### src/rtl/mma_pkg.sv
// Shared types and sizing helpers for the MMA result drain.
package mma_pkg;

    localparam int P_DEF  = 8;
    localparam int M_DEF  = 8;
    localparam int N_DEF  = 4;
    localparam int E_DEF  = 4;

    // Accumulator element at the default operand precision.
    typedef logic signed [4*P_DEF-1:0] acc_t;

    // Tile-slot occupancy; doubles as the drain controller state.
    typedef enum logic [1:0] {
        SLOTS_EMPTY = 2'd0,
        SLOTS_ONE   = 2'd1,
        SLOTS_FULL  = 2'd2
    } slots_t;

    function automatic int beats_f(input int m, input int n, input int e);
        return (m * n) / e;
    endfunction

    // Beat counter width, never narrower than one bit.
    function automatic int beat_w_f(input int beats);
        return (beats > 1) ? $clog2(beats) : 1;
    endfunction

    localparam int BEATS  = beats_f(M_DEF, N_DEF, E_DEF);
    localparam int BEAT_W = beat_w_f(BEATS);

endpackage

### src/rtl/mma_sat.sv
// One-lane signed clamp from accumulator width to output width with a clip flag.
module mma_sat #(
    parameter int ACC_W = 32,
    parameter int OUT_W = 32
) (
    input  logic signed [ACC_W-1:0] acc_i,
    output logic        [OUT_W-1:0] out_o,
    output logic                    clip_o
);

    if (OUT_W == ACC_W) begin : g_pass
        assign out_o  = acc_i;
        assign clip_o = 1'b0;
    end else begin : g_clamp
        logic fits;
        // The value fits when every bit above the output sign bit equals the sign.
        assign fits   = (acc_i[ACC_W-1:OUT_W-1] == {(ACC_W-OUT_W+1){acc_i[ACC_W-1]}});
        assign clip_o = !fits;
        assign out_o  = fits ? acc_i[OUT_W-1:0]
                      : (acc_i[ACC_W-1] ? {1'b1, {(OUT_W-1){1'b0}}}
                                        : {1'b0, {(OUT_W-1){1'b1}}});
    end

endmodule

### src/rtl/mma_result_drain.sv
// Ping-pong tile buffer that streams MMA result tiles row-major, E elements per beat.
//
// state        | meaning
// SLOTS_EMPTY  | no tile held, valid_o low
// SLOTS_ONE    | one tile held and draining, other slot free
// SLOTS_FULL   | both slots held, ready_o low
module mma_result_drain
    import mma_pkg::*;
#(
    parameter int M     = 8,
    parameter int N     = 4,
    parameter int P     = 8,
    parameter int E     = 4,
    parameter int OUT_W = 32,
    localparam int ACC_W   = 4 * P,
    localparam int NBEATS  = beats_f(M, N, E),
    localparam int NBEAT_W = beat_w_f(NBEATS)
) (
    input  logic                               clk_i,
    input  logic                               rst_i,
    input  logic [M-1:0][N-1:0][ACC_W-1:0]     D_i,
    input  logic                               valid_i,
    output logic                               ready_o,
    output logic [E-1:0][OUT_W-1:0]            data_o,
    output logic                               valid_o,
    input  logic                               ready_i,
    output logic                               last_o,
    output logic [NBEAT_W-1:0]                 beat_o,
    input  logic                               clr_sat_i,
    output logic                               sat_o
);

    localparam int TILE_W = M * N * ACC_W;

    if ((N % E) != 0) begin : g_bad_e
        $error("mma_result_drain: E must divide N");
    end
    if (OUT_W < 2 || OUT_W > ACC_W) begin : g_bad_out_w
        $error("mma_result_drain: OUT_W must be in [2, 4*P]");
    end

    slots_t               state_q, state_d;
    logic [TILE_W-1:0]    slot_q [2];
    logic                 head_q, tail_q;
    logic [NBEAT_W-1:0]   beat_q, beat_d;
    logic                 sat_q, sat_d;
    logic                 push, xfer, fin;
    logic [E-1:0]         clip;
    logic [TILE_W-1:0]    head_tile;

    assign ready_o   = !rst_i && (state_q != SLOTS_FULL);
    assign valid_o   = (state_q != SLOTS_EMPTY);
    assign last_o    = valid_o && (beat_q == NBEAT_W'(NBEATS - 1));
    assign beat_o    = beat_q;
    assign sat_o     = sat_q;
    assign push      = valid_i && ready_o;
    assign xfer      = valid_o && ready_i;
    assign fin       = xfer && last_o;
    assign head_tile = slot_q[head_q];

    // Packed tile layout puts element [r][c] at flat index r*N+c, so beat b lane e is b*E+e.
    for (genvar e = 0; e < E; e++) begin : g_lane
        logic signed [ACC_W-1:0] acc;
        assign acc = head_tile[(int'(beat_q) * E + e) * ACC_W +: ACC_W];
        mma_sat #(.ACC_W(ACC_W), .OUT_W(OUT_W)) u_sat (
            .acc_i  (acc),
            .out_o  (data_o[e]),
            .clip_o (clip[e])
        );
    end

    // Next occupancy, beat position and sticky saturation flag.
    always_comb begin
        state_d = state_q;
        beat_d  = beat_q;
        sat_d   = sat_q;
        case (state_q)
            SLOTS_EMPTY: if (push) state_d = SLOTS_ONE;
            SLOTS_ONE: begin
                if (push && !fin)      state_d = SLOTS_FULL;
                else if (!push && fin) state_d = SLOTS_EMPTY;
            end
            SLOTS_FULL:  if (fin) state_d = SLOTS_ONE;
            default:     state_d = SLOTS_EMPTY;
        endcase
        if (xfer) beat_d = fin ? '0 : beat_q + 1'b1;
        if (xfer && (|clip)) sat_d = 1'b1;
        else if (clr_sat_i)  sat_d = 1'b0;
    end

    // Control registers; reset discards any held or partially drained tile.
    always_ff @(posedge clk_i or posedge rst_i) begin
        if (rst_i) begin
            state_q <= SLOTS_EMPTY;
            head_q  <= 1'b0;
            tail_q  <= 1'b0;
            beat_q  <= '0;
            sat_q   <= 1'b0;
        end else begin
            state_q <= state_d;
            beat_q  <= beat_d;
            sat_q   <= sat_d;
            if (push) tail_q <= ~tail_q;
            if (fin)  head_q <= ~head_q;
        end
    end

    // Tile storage needs no reset; occupancy decides what is visible.
    always_ff @(posedge clk_i) begin
        if (push) slot_q[tail_q] <= D_i;
    end

endmodule

### config.mk
export PLATFORM = asap7
export DESIGN_NAME = mma_result_drain
export DESIGN_NICKNAME = d
export VERILOG_FILES = /design/src/rtl/mma_pkg.sv /design/src/rtl/mma_sat.sv /design/src/rtl/mma_result_drain.sv
export SDC_FILE = /design/constraint.sdc
export NUM_CORES = 1
export LEC_CHECK = 0
export BUFFER_PORTS_ARGS = -buffer_cell BUFx2_ASAP7_75t_R
export CORE_MARGIN = 3
export CORE_UTILIZATION = 26
export CORNER = TC
export DETAILED_ROUTE_END_ITERATION = 10
export GPL_TIMING_DRIVEN = 1
export SLEW_MARGIN = 15
export SYNTH_ARGS = -nofsm -noshare
export SYNTH_HDL_FRONTEND = slang
export SYNTH_SLANG_ARGS = --single-unit
export TNS_END_PERCENT = 10
### constraint.sdc
# times in ps, capacitances in fF
create_clock -name clk_i -period 810 [get_ports clk_i]
set_clock_uncertainty 15 [all_clocks]
set_input_delay 40.5 -clock clk_i [delete_from_list [all_inputs] [get_ports clk_i]]
set_output_delay 40.5 -clock clk_i [all_outputs]
set_load 3 [all_outputs]
==> impl_results.md, run 1 <==
- Max Buffers Root-to-Sink: 4
- Share of cells above drive strength 1: between 40% and 50%
- Complex-gate fraction of the synthesized area: 28.4%
- IO Pins: around 1,200
- Synth top area cells: DFFHQNx1, AO21x1, AND3x1
- Final GP Congestion: about 0.56
- Die width: between 70 and 80 um
- Tot GR Track Use: under 10%
- Pre-CTS setup slack: 255 ps
- Max-Cap Viols: 0
- Fmax: around 1.4 GHz
- Cells after Synth: 11,500
- TritonCTS clock tree: built
- Global-route congestion overflow total: 0
- Critical Path RT: 755 ps
- Worst hold slack: -65.5 ps
- WL M4: 7.19 mm
- Root buf cell: BUFx16f
- ANT nets after route: 0
- Synth top area share: 42.6%
- Max IR drop VDD: about 4.5 mV
- Post-synth cell types: 27
- Largest net degree at the start of global routing: roughly 170
- M3 WL: 25.4 mm
- Post-route minimum period: 705 ps
- Pleak: 1690 nW
- TritonCTS buffer count: 120
- Synth-to-Final Area Change: 38.1%
- Pwr Total: ~0.019 W
- Die H: 79.4 um
- Drt total wl: approximately 53 mm
- Area of the core: 5350 um2
- Pwr/cell area: between 9000 and 10,000 nW/um2
- Adder-cell share of the synthesized area: 0%
- DRC violations left: 0
- Routed via count: between 100k and 150k
- Largest stage delay, worst path: about 100 ps
- Die area: 6300 um2
- DR iter-0 viols: approximately 2,900
- M2 WL: roughly 18 mm
- Xor-xnor portion of the synthesized cell area: 0.0458%
- Dpl cells: 12,600
- Final period util: 87.1%
- WL/cell: 2.89 um
- CP Launch Type: flop
- Vias in the first global route: 103,000
- CP max FO: 77
- Initial Utilization: a little over a quarter
- Cell area after synthesis: 1400 um2
- Post_cts resized: 0
- Simple-gate portion of the synthesized area: around 18%
- Yosys warning total: 1
- Worst path cell trace: BUFx10 > BUFx10 > BUFx24 > OA211x2 > OR3x1 > OA211x2 > BUFx2
- Setup_tns: 0 ps
- Fin cells: 18,500
- Largest family of logic cells by synthesized area: compound AO/OA/AOI/OAI gates
- Number of core rows: 270
- Unrepaired setup endpoints after global routing: false
- Ys async rst share: less than 1%
- Hold Path Class: in2reg
- Post-synth top area cell: DFFHQNx1
- Nets: 18,600
- Vias per std cell: 7.38
- Worst-margin pin slew: ~350 ps
- Worst-path clk slew: 20 ps
- CP endpoint kind: output port
- H-tree Lvls: 3
- Worst Path Class, Setup: reg2out
- Synthesized flop and latch total: a little over 2,000
- Clk sinks: around 2,100
- Endpoints failing hold: roughly 770
- HPWL Detailed: 32.7 mm
- Slew HR: -10.9%
- Slowest CP cell: DFFASRHQNx1
- Top_reg_cell synth: DFFHQNx1
- Setup violations, final: 0
- Failing checks: hold timing, slew limit
- Crit path DAT: 650 ps
- Register area share after synthesis: 42.8%
- Run status: finished with violations
- PortBufs: 1,161
- Clock latency on the worst-skew pair: 134 ps
- DR pass1 iterations: 5
- Setup ws final: 105 ps
- Fin. max-slew vios: 43
- Syn_area_per_cell: about 0.12 um2
- Global-route wire length before repair: 69.2 mm
- ANT cells: 0
-- routing by layer --
layer  vias up  share of wire, %  GRT usage [%]
M6           4             0.024         0.0299
M2       73000                34           19.7
M4        1532                13           3.64
M5          24               5.2           3.49
M3       10800                48           17.4
M1       51000                 -              -
M7           -             0.017              0
-- state kept, by name, indices dropped and copies added (netlist names) --
signal / count
beat_o: 3
head_q: 1
tail_q: 1
slot_q: 2048
state_q: 2
-- Yosys cell counts (6+ instances only) --
master and instances:
BUFx6f 19, DFFHQNx1 2048, AND3x1 1538, OA21x2 130, BUFx3 259, BUFx4f 24
AOI21x1 513, AND2x2 6, NAND2x1 771, AO21x1 2304, NOR2x1 260, OA211x2 897
AO221x1 128, BUFx2 774, INVx1 1541, OR3x1 259, DFFASRHQNx1 7
-- layout by cell type (no fill, tap or decap), drive strengths merged, types with 4 or more instances in the layout --
| cell type | instances |
|---|---|
| TIEHI | 7 |
| OR3 | 259 |
| CKINVDC | 4 |
| AND3 | 1538 |
| BUF | 7210 |
| AND2 | 6 |
| AO221 | 128 |
| DFFHQN | 2048 |
| DFFASRHQN | 7 |
| AOI21 | 513 |
| INV | 1574 |
| OA21 | 130 |
| NAND2 | 771 |
| NOR2 | 260 |
| OA211 | 897 |
| XNOR2 | 4 |
| AO21 | 2304 |
-- area by class of cell --
class | count | area (um2)
sequential | 2055 | 600
tap | 812 | 23.7
timing repair buffer | 7025 | 528
tie | 8 | 0.350
inverter | 1545 | 67.9
fill | 23100 | 3410
clock buffer | 185 | 62.7
clock inverter | 33 | 4.11
multi-input combinational | 6816 | 647
-- through the flow --
| step | util [%] | instance area (um2) |
|---|---|---|
| CTS | 31.9 | 1700 |
| floorplan | - | 1400 |
| detailed placement | 27.1 | 1450 |
| finish | 36.2 | 1930 |
| global route | 36.2 | 1930 |
| global placement | 27.1 | 1450 |
-- path summary, 6_finish.rpt --
path,cells past startpoint,end,from,slack [ps]
hold reg to reg,2,slot_q[1][195],slot_q[1][195],50
setup reg to reg,7,slot_q[0][697],tail_q,249
max in group asynchronous,10,beat_o[0],rst_i,703
hold / removal,3,slot_q[1][265],D_i[265],-65
min in group asynchronous,10,beat_o[2],rst_i,43
setup / recovery,7,data_o[30],beat_o[0],105
-- power by group --
part | leakage [nW] | internal, W | total (W) | switching, W
Combinational | 1120 | 0.00463 | 0.00946 | 0.00483
Sequential | 471 | 0.00574 | 0.00656 | 0.000820
Clock | 104 | 0.00174 | 0.00290 | 0.00116
-- timing repair --
item                                    4_1_cts  5_1_grt
hold endpoints to repair                   2062     1651
setup buffers                                 0        0
hold buffers                               2565     3081
endpoints found under the setup margin        0        0
-- worst max-delay path, delay by kind of cell, from the launching register on --
kind | cells | cell delay [ps]
AO/OA/AOI/OAI | 2 | 106
flip-flops | 1 | 101
buffers and inverters | 4 | 168
AND/OR/NAND/NOR | 1 | 46
-- cell families after synthesis --
kind of cell    after synthesis
xor+xnor                      4
simple gates               2839
flops                      2055
buf+inv                    2625
compound gates             3973
other cells                   2
Power figures use the tool's default switching activity.
==> run 2, diff against run 1 <==
--- a/config.mk
+++ b/config.mk
@@ -14,5 +14,7 @@
 export SLEW_MARGIN = 15
 export SYNTH_ARGS = -nofsm -noshare
 export SYNTH_HDL_FRONTEND = slang
+export SYNTH_HIERARCHICAL = 1
+export SYNTH_MINIMUM_KEEP_SIZE = 0
 export SYNTH_SLANG_ARGS = --single-unit
 export TNS_END_PERCENT = 10
==> run 2 against run 1 <==
Against the previous run:
- power is 4.0% higher
- sequential power increased by 3%
- critical path depth is 1 lower
- critical endpoint is now data_o[97]
- routed wire length rose by 0.31%
- the run still ends with hold timing, slew limit unresolved
- largest power group unchanged
- combinational power rose by 5.6%
- core utilization fell by 0.53 points
- final cell count shrank 2.2%
==> impl_results.md, run 2 <==
- Run status: finished with violations (unchanged)
- Failing checks: hold timing, slew limit (unchanged)
- Count leader, synth: DFFHQNx1 (was AO21x1)
- Crit path DAT: 704 ps (was 650 ps)
- Post-DP Area: 1460 um2 (was 1450 um2)
- Unrepaired setup endpoints after global routing: false (unchanged)
- Largest net degree at the start of global routing: 193 (was 174)
- Fin. max-slew vios: 76 (was 43)
- Number of core rows: 273 (was 270)
- Setup bufs post-CTS: 0 (unchanged)
- Reg-to-reg endpoint: slot_q[1][348] (was slot_q[0][697])
- WL/cell: 2.96 um (was 2.89 um)
- Register area share after synthesis: 42.2% (was 42.8%)
- M2 WL: 18.4 mm (was 17.9 mm)
- H-tree Lvls: 3 (unchanged)
- Worst-path clk slew: 19 ps (was 20 ps)
- Fmax: 1.32 GHz (was 1.42 GHz)
- Synthesized flop and latch total: 2,056 (was 2,055)
- TritonCTS clock tree: built (unchanged)
- Setup violations, final: 0 (unchanged)
- Fin cells: 18,100 (was 18,500)
- Commonest non-fill, non-tap cell in the layout: BUFx2 (unchanged)
- PortBufs: 1,163 (was 1,161)
- Reg with most FFs: slot_q (unchanged)
- Slew HR: -27.9% (was -10.9%)
- Global-route congestion overflow total: 0 (unchanged)
- Worst path cell trace: BUFx6f > BUFx10 > OA211x2 > OR3x1 > OA211x2 > BUFx2 (was BUFx10 > BUFx10 > BUFx24 > OA211x2 > OR3x1 > OA211x2 > BUFx2)
- Hold depth: 5 (was 3)
- Post-synth top area cell: DFFHQNx1 (unchanged)
- Commonest cells after routing, fill and taps aside: BUFx2, DFFHQNx1, AO21x1 (was BUFx2, AO21x1, DFFHQNx1)
- Vias per std cell: 7.50 (was 7.38)
- Max-Cap Viols: 0 (unchanged)
- Dpl cells: 12,300 (was 12,600)
- Pleak: 1660 nW (was 1690 nW)
- Delay-heaviest family, CP: compound AO/OA/AOI/OAI gates (was buffers and inverters)
- Initial Utilization: 26.1% (was 26.2%)
- Ys async rst share: 0.389% (was 0.341%)
- Hold Path Class: in2reg (unchanged)
- Area of the core: 5450 um2 (was 5350 um2)
- WP buf/inv: 3 (was 4)
- Clk sinks: 2,056 (was 2,055)
- Worst hold slack: -38.5 ps (was -65.5 ps)
- Cts hold-fix bufs: 2,507 (was 2,565)
- ANT cells: 0 (unchanged)
- Filler Cells Inserted: 23,100 (about the same)
- Final GP Congestion: 0.563 (was 0.562)
- Max IR drop VDD: 3.57 mV (was 4.53 mV)
- Top_reg_cell synth: DFFHQNx1 (unchanged)
- Drt total wl: 53.5 mm (was 53.3 mm)
- Post_cts resized: 0 (unchanged)
- Synth-to-Final Area Change: 36.4% (was 38.1%)
- Routed via count: 136,000 (about the same)
- CP max FO: 112 (was 77)
- DR pass1 iterations: 5 (unchanged)
- Reg2reg path depth: 8 (was 7)
- Commonest cells post-synth: DFFHQNx1, AO21x1, INVx1 (was AO21x1, DFFHQNx1, INVx1)
- Tot GR Track Use: 8.86% (was 9.02%)
- TritonCTS buffer count: 122 (was 120)
- Nets: 18,200 (was 18,600)
- Post-route minimum period: 759 ps (was 705 ps)
- Post-synth cell types: 34 (was 27)
- Synth top area share: 41.9% (was 42.6%)
- WL M4: 7.26 mm (was 7.19 mm)
- Worst path depth: 6 (was 7)
- Worst-margin pin slew: 409 ps (was 355 ps)
- Largest stage delay, worst path: 129 ps (was 101 ps)
- Final Instance Area: 1940 um2 (was 1930 um2)
- Cell area after synthesis: 1420 um2 (was 1400 um2)
- Cells after Synth: 11,400 (was 11,500)
- Syn_area_per_cell: 0.125 um2 (was 0.122 um2)
- M3 WL: 25.2 mm (was 25.4 mm)
- Worst Setup SP: head_q (was beat_o[0])
- Share of cells above drive strength 1: 50.0% (was 46.9%)
- Final period util: 93.8% (was 87.1%)
- Die area: 6400 um2 (was 6300 um2)
- Die width: 80 um (was 79.4 um)
- IO Pins: 1,164 (unchanged)
- Endpoints failing hold: 684 (was 765)
- Pwr/cell area: 10,100 nW/um2 (was 9780 nW/um2)
- Max reg flops: 2,048 (unchanged)
- Setup slack, reg-to-reg: 257 ps (was 249 ps)
- Synth top area cells: DFFHQNx1, AO21x1, AOI21x1 (was DFFHQNx1, AO21x1, AND3x1)
- Root buf cell: BUFx16f (unchanged)
- Top cell by count, worst path: OA211x2
- DRC violations left: 0 (unchanged)
- Yosys warning total: 36 (was 1)
- Setup_tns: 0 ps (unchanged)
- DR iter-0 viols: 3,061 (was 2,911)
- Crit path to: data_o[97] (was data_o[30])
- Critical Path RT: 755 ps (about the same)
- CP Launch Type: flop (unchanged)
- Clock latency on the worst-skew pair: 121 ps (was 134 ps)
- Slowest CP cell: OA211x2 (was DFFASRHQNx1)
- Worst Path Class, Setup: reg2out (unchanged)
- R2R Path Start: state_q[0] (was tail_q)
- Global-route wire length before repair: 68.9 mm (was 69.2 mm)
- Die H: 80 um (was 79.4 um)
- HPWL Detailed: 33.0 mm (was 32.7 mm)
- CP endpoint kind: output port (unchanged)
- Max Buffers Root-to-Sink: 4 (unchanged)
- ANT nets after route: 0 (unchanged)
- Vias in the first global route: 102,000 (was 103,000)
## run 2: layer usage
metal	GRT usage, %	vias to the layer above	part of all wire [%]
M4	3.80	1435	14
M6	0.0409	8	0.024
M5	2.88	16	5.0
M7	0.0205	-	0.026
M2	19.5	72900	34
M1	-	50200	-
M3	17.1	10900	47
## run 2: worst min-delay path, delay by kind of cell
kind	cells	cell delay (ps)
AO/OA/AOI/OAI	1	17
AND/OR/NAND/NOR	1	15
buffers and inverters	3	55
## run 2: cell type report
type / instances / area [um2] / area share, %
timing repair buffer: 6879 / 522 / 26.9
tie: 12 / 0.525 / 0.0270
clock buffer: 188 / 64.1 / 3.30
multi-input combinational: 6816 / 669 / 34.5
inverter: 1277 / 56.2 / 2.89
sequential: 2056 / 600 / 30.9
clock inverter: 31 / 5.92 / 0.305
tap: 821 / 23.9 / 1.23
## run 2: worst min-delay path by stage
stage              from             end
2_1_floorplan     rst_i       beat_o[0]
3_3_place_gp      rst_i          head_q
3_5_place_dp      rst_i          head_q
4_1_cts        D_i[787]  slot_q[0][787]
5_1_grt        D_i[670]  slot_q[1][670]
6_report       D_i[188]  slot_q[1][188]
## run 2: cells by family after synthesis
| logic type | Yosys count | synth area share, % |
|---|---|---|
| and+or+nand+nor | 2326 | 14.3 |
| xor gates and xnor gates | 4 | 0.0451 |
| buffers and inverters | 2484 | 10.8 |
| DFF | 2056 | 42.2 |
| AOI/OAI and AO/OA | 4486 | 32.7 |
| other | 5 | 0.0154 |
## run 2: report_power, final
part           total [W]  internal, W  switching, W  leakage, nW
clock            0.00296      0.00178       0.00118          107
sequential       0.00673      0.00577      0.000953          472
combinational    0.00999      0.00498       0.00500         1080
## run 2: through the flow
step	worst slack, ps	hold slack [ps]	utilization, %	total power (W)
2_1_floorplan	476	11.6	-	0.0141
3_3_place_gp	260	46.8	26.7	0.0153
3_5_place_dp	271	46.5	26.7	0.0153
4_1_cts	95.3	-112	31.4	0.0188
5_1_grt	50.3	-51.9	35.6	0.0203
6_report	50.5	-38.5	35.6	0.0197
==> run 3, diff against run 2 <==
--- a/config.mk
+++ b/config.mk
@@ -11,6 +11,7 @@
 export CORNER = TC
 export DETAILED_ROUTE_END_ITERATION = 10
 export GPL_TIMING_DRIVEN = 1
+export SETUP_SLACK_MARGIN = 20.0
 export SLEW_MARGIN = 15
 export SYNTH_ARGS = -nofsm -noshare
 export SYNTH_HDL_FRONTEND = slang
==> constraint.sdc (replaced) <==
# times in ps, capacitances in fF
create_clock -name clk_i -period 720 [get_ports clk_i]
set_clock_uncertainty 15 [all_clocks]
set_input_delay 36 -clock clk_i [delete_from_list [all_inputs] [get_ports clk_i]]
set_output_delay 36 -clock clk_i [all_outputs]
set_load 3 [all_outputs]
==> run 3 against run 2 <==
Against the previous run:
- the run still ends with hold timing, slew limit unresolved
- core utilization grew 0.13 points
- critical path depth rose by 1
- combinational power grew 13%
- routed wire length increased by 2.7%
- sequential power up 12%
- sequential share of layout area down 0.11 points
- final cell count increased by 0.51%
- sequential cell count is the same
- largest power group unchanged
- highest routed layer unchanged
==> impl_results.md, run 3 (synthesis gave the netlist of run 2 again) <==
- DRC violations left: 0 (unchanged)
- Clk sinks: 2,056 (unchanged)
- Max-Cap Viols: 0 (unchanged)
- WP buf/inv: 4 (was 3)
- Commonest cells after routing, fill and taps aside: BUFx2, DFFHQNx1, AO21x1 (unchanged)
- DR iter-0 viols: 3,046 (was 3,061)
- Slowest CP cell: DFFASRHQNx1 (was OA211x2)
- Worst-path clk slew: 21 ps (was 19 ps)
- Vias per std cell: 7.51 (was 7.50)
- PortBufs: 1,163 (unchanged)
- Worst-margin pin slew: 348 ps (was 409 ps)
- Pleak: 1670 nW (was 1660 nW)
- Clock latency on the worst-skew pair: 131 ps (was 121 ps)
- Final period util: 93.2%
- Failing checks: hold timing, slew limit (unchanged)
- Fin. max-slew vios: 44 (was 76)
- Global-route congestion overflow total: 0 (unchanged)
- Combinational fraction of design power: 50.9% (was 50.8%)
- Final Instance Area: 1950 um2 (was 1940 um2)
- Hold Path Class: in2reg (unchanged)
- Setup ws final: 49.1 ps (was 50.5 ps)
- Number of core rows: 273 (unchanged)
- Die width: 80 um (unchanged)
- Top cell by count, worst path: OA211x2 (unchanged)
- Filler Cells Inserted: 23,200 (was 23,100)
- Sequential share of power: 34.0% (was 34.2%)
- Tot GR Track Use: 9.06% (was 8.86%)
- Sw Share: 36.4% (was 36.3%)
- Area of the core: 5450 um2 (unchanged)
- Routed via count: 136,000 (about the same)
- Unrepaired setup endpoints after global routing: false (unchanged)
- Drt total wl: 54.9 mm (was 53.5 mm)
- Switching pwr: 0.00810 W (was 0.00714 W)
- DR pass1 iterations: 7 (was 5)
- Worst Setup SP: beat_o[0] (was head_q)
- Run status: finished with violations (unchanged)
- Critical Path RT: 669 ps (was 755 ps)
- Crit path DAT: 620 ps (was 704 ps)
- Worst path cell trace: BUFx12 > BUFx10 > BUFx24 > OA211x2 > OR3x1 > OA211x2 > BUFx2 (was BUFx6f > BUFx10 > OA211x2 > OR3x1 > OA211x2 > BUFx2)
- Setup slack, reg-to-reg: 173 ps (was 257 ps)
- Root buf cell: BUFx16f (unchanged)
- Fmax: 1.49 GHz
- WL/cell: 3.02 um (was 2.96 um)
- Die H: 80 um (unchanged)
- Pwr/cell area: 11,400 nW/um2 (was 10,100 nW/um2)
- Worst hold slack: -46.5 ps (was -38.5 ps)
- Clock power frac: 15.0% (about the same)
- Internal Pwr Total: 0.0141 W (was 0.0125 W)
- Delay-heaviest family, CP: buffers and inverters (was compound AO/OA/AOI/OAI gates)
- CP max FO: 76 (was 112)
- Max Buffers Root-to-Sink: 4 (unchanged)
- Post-DP Area: 1460 um2 (about the same)
- CP Launch Type: flop (unchanged)
- ANT cells: 0 (unchanged)
- Synth-to-Final Area Change: 36.9% (was 36.4%)
- Worst Path Class, Setup: reg2out (unchanged)
- R2R Path Start: tail_q (was state_q[0])
- Initial Utilization: 26.1% (unchanged)
- CP endpoint kind: output port (unchanged)
- Post-route minimum period: 671 ps
- Crit path to: data_o[54] (was data_o[97])
- Largest stage delay, worst path: 70 ps (was 129 ps)
- Die area: 6400 um2 (unchanged)
- Reg with most FFs: slot_q (unchanged)
- H-tree Lvls: 3 (unchanged)
- Final GP Congestion: 0.568 (was 0.563)
- Global-route wire length before repair: 70.2 mm (was 68.9 mm)
- Reg-to-reg endpoint: slot_q[0][388] (was slot_q[1][348])
- Slew HR: -8.67% (was -27.9%)
- TritonCTS clock tree: built (unchanged)
- Pre-CTS setup slack: 188 ps (was 271 ps)
- Max reg flops: 2,048 (unchanged)
- Max IR drop VDD: 4.80 mV (was 3.57 mV)
- Share of cells above drive strength 1: 50.3% (was 50.0%)
- Endpoints failing hold: 723 (was 684)
- Worst path depth: 7 (was 6)
- Largest net degree at the start of global routing: 180 (was 193)
- ANT nets after route: 0 (unchanged)
- Setup_tns: 0 ps (unchanged)
- TritonCTS buffer count: 122 (unchanged)
- Reg2reg path depth: 7 (was 8)
- HPWL Detailed: 34.6 mm (was 33.0 mm)
- Nets: 18,300 (was 18,200)
- Setup violations, final: 0 (unchanged)
- Commonest non-fill, non-tap cell in the layout: BUFx2 (unchanged)
- Vias in the first global route: 103,000 (was 102,000)
- IO Pins: 1,164 (unchanged)
run 3: cell types whose count changed in the layout (fill, tap and decap cells not counted), moves of 3 or more:
| cell | previous run | this run |
|---|---|---|
| BUFx3 | 80 | 121 |
| CKINVDCx8 | 3 | 0 |
| BUFx2 | 6697 | 6732 |
| INVx8 | 4 | 1 |
| INVx5 | 3 | 9 |
| BUFx6f | 60 | 84 |
| BUFx10 | 36 | 41 |
| BUFx16f | 13 | 9 |
| BUFx24 | 153 | 150 |
| CKINVDCx5p33 | 4 | 1 |
| BUFx4f | 28 | 17 |
run 3: area by class of cell:
type / instances / area, um2 / area share [%]
multi-input cells: 6816 / 670 / 34.4
flip-flops and latches: 2056 / 600 / 30.8
repair buffers: 6973 / 529 / 27.1
clock buffers: 185 / 64.2 / 3.29
inverters: 1277 / 56.2 / 2.88
well taps: 821 / 23.9 / 1.23
clock inverters: 33 / 5.38 / 0.276
tie cells: 12 / 0.525 / 0.0269
run 3: stage by stage:
step	instances	util, %	power (W)
CTS	15100	31.5	0.0213
global placement	12400	26.8	0.0172
global route	18200	35.8	0.0229
floorplan	11400	-	0.0158
detailed placement	12400	26.9	0.0173
finish	18200	35.8	0.0222
run 3: timing repair:
| action | CTS | global route |
|---|---|---|
| gates resized for setup | 1 | 8 |
| hold endpoints to repair | 2063 | 1833 |
| setup buffers | 0 | 6 |
| pin swaps | 0 | 12 |
| setup endpoints to repair | 1 | 44 |
| hold buffers | 2521 | 3030 |
| gates cloned | 0 | 1 |
run 3: worst min-delay path by stage:
stage / start / end / depth (start not counted)
5_1_grt: D_i[6] / slot_q[1][6] / 5
3_3_place_gp: rst_i / tail_q / 2
2_1_floorplan: rst_i / beat_o[0] / 1
6_report: D_i[3] / slot_q[1][3] / 5
4_1_cts: D_i[791] / slot_q[0][791] / 2
3_5_place_dp: rst_i / tail_q / 2
run 3: power groups by stage:
stage	combinational, W	sequential, W	clock (W)
after floorplan	0.00825	0.00758	0
after global placement	0.00957	0.00767	0
after detailed placement	0.00960	0.00768	0
after CTS	0.0104	0.00755	0.00336
after global routing	0.0118	0.00765	0.00345
final	0.0113	0.00756	0.00335
run 3: worst min-delay path: cells and delay by family:
family                 cells  cell delay, ps
AND/OR/NAND/NOR            1              16
AO/OA/AOI/OAI              1              17
buffers and inverters      3              53
run 3: routing by layer:
metal  vias up  GRT usage [%]  wire length [um]
M5          34           3.45              2970
M7           -              0                21
M6          14         0.0818                17
M3       11100           17.2             25700
M1       50400              -                 -
M2       73300           20.0             18800
M4        1621           3.84              7370
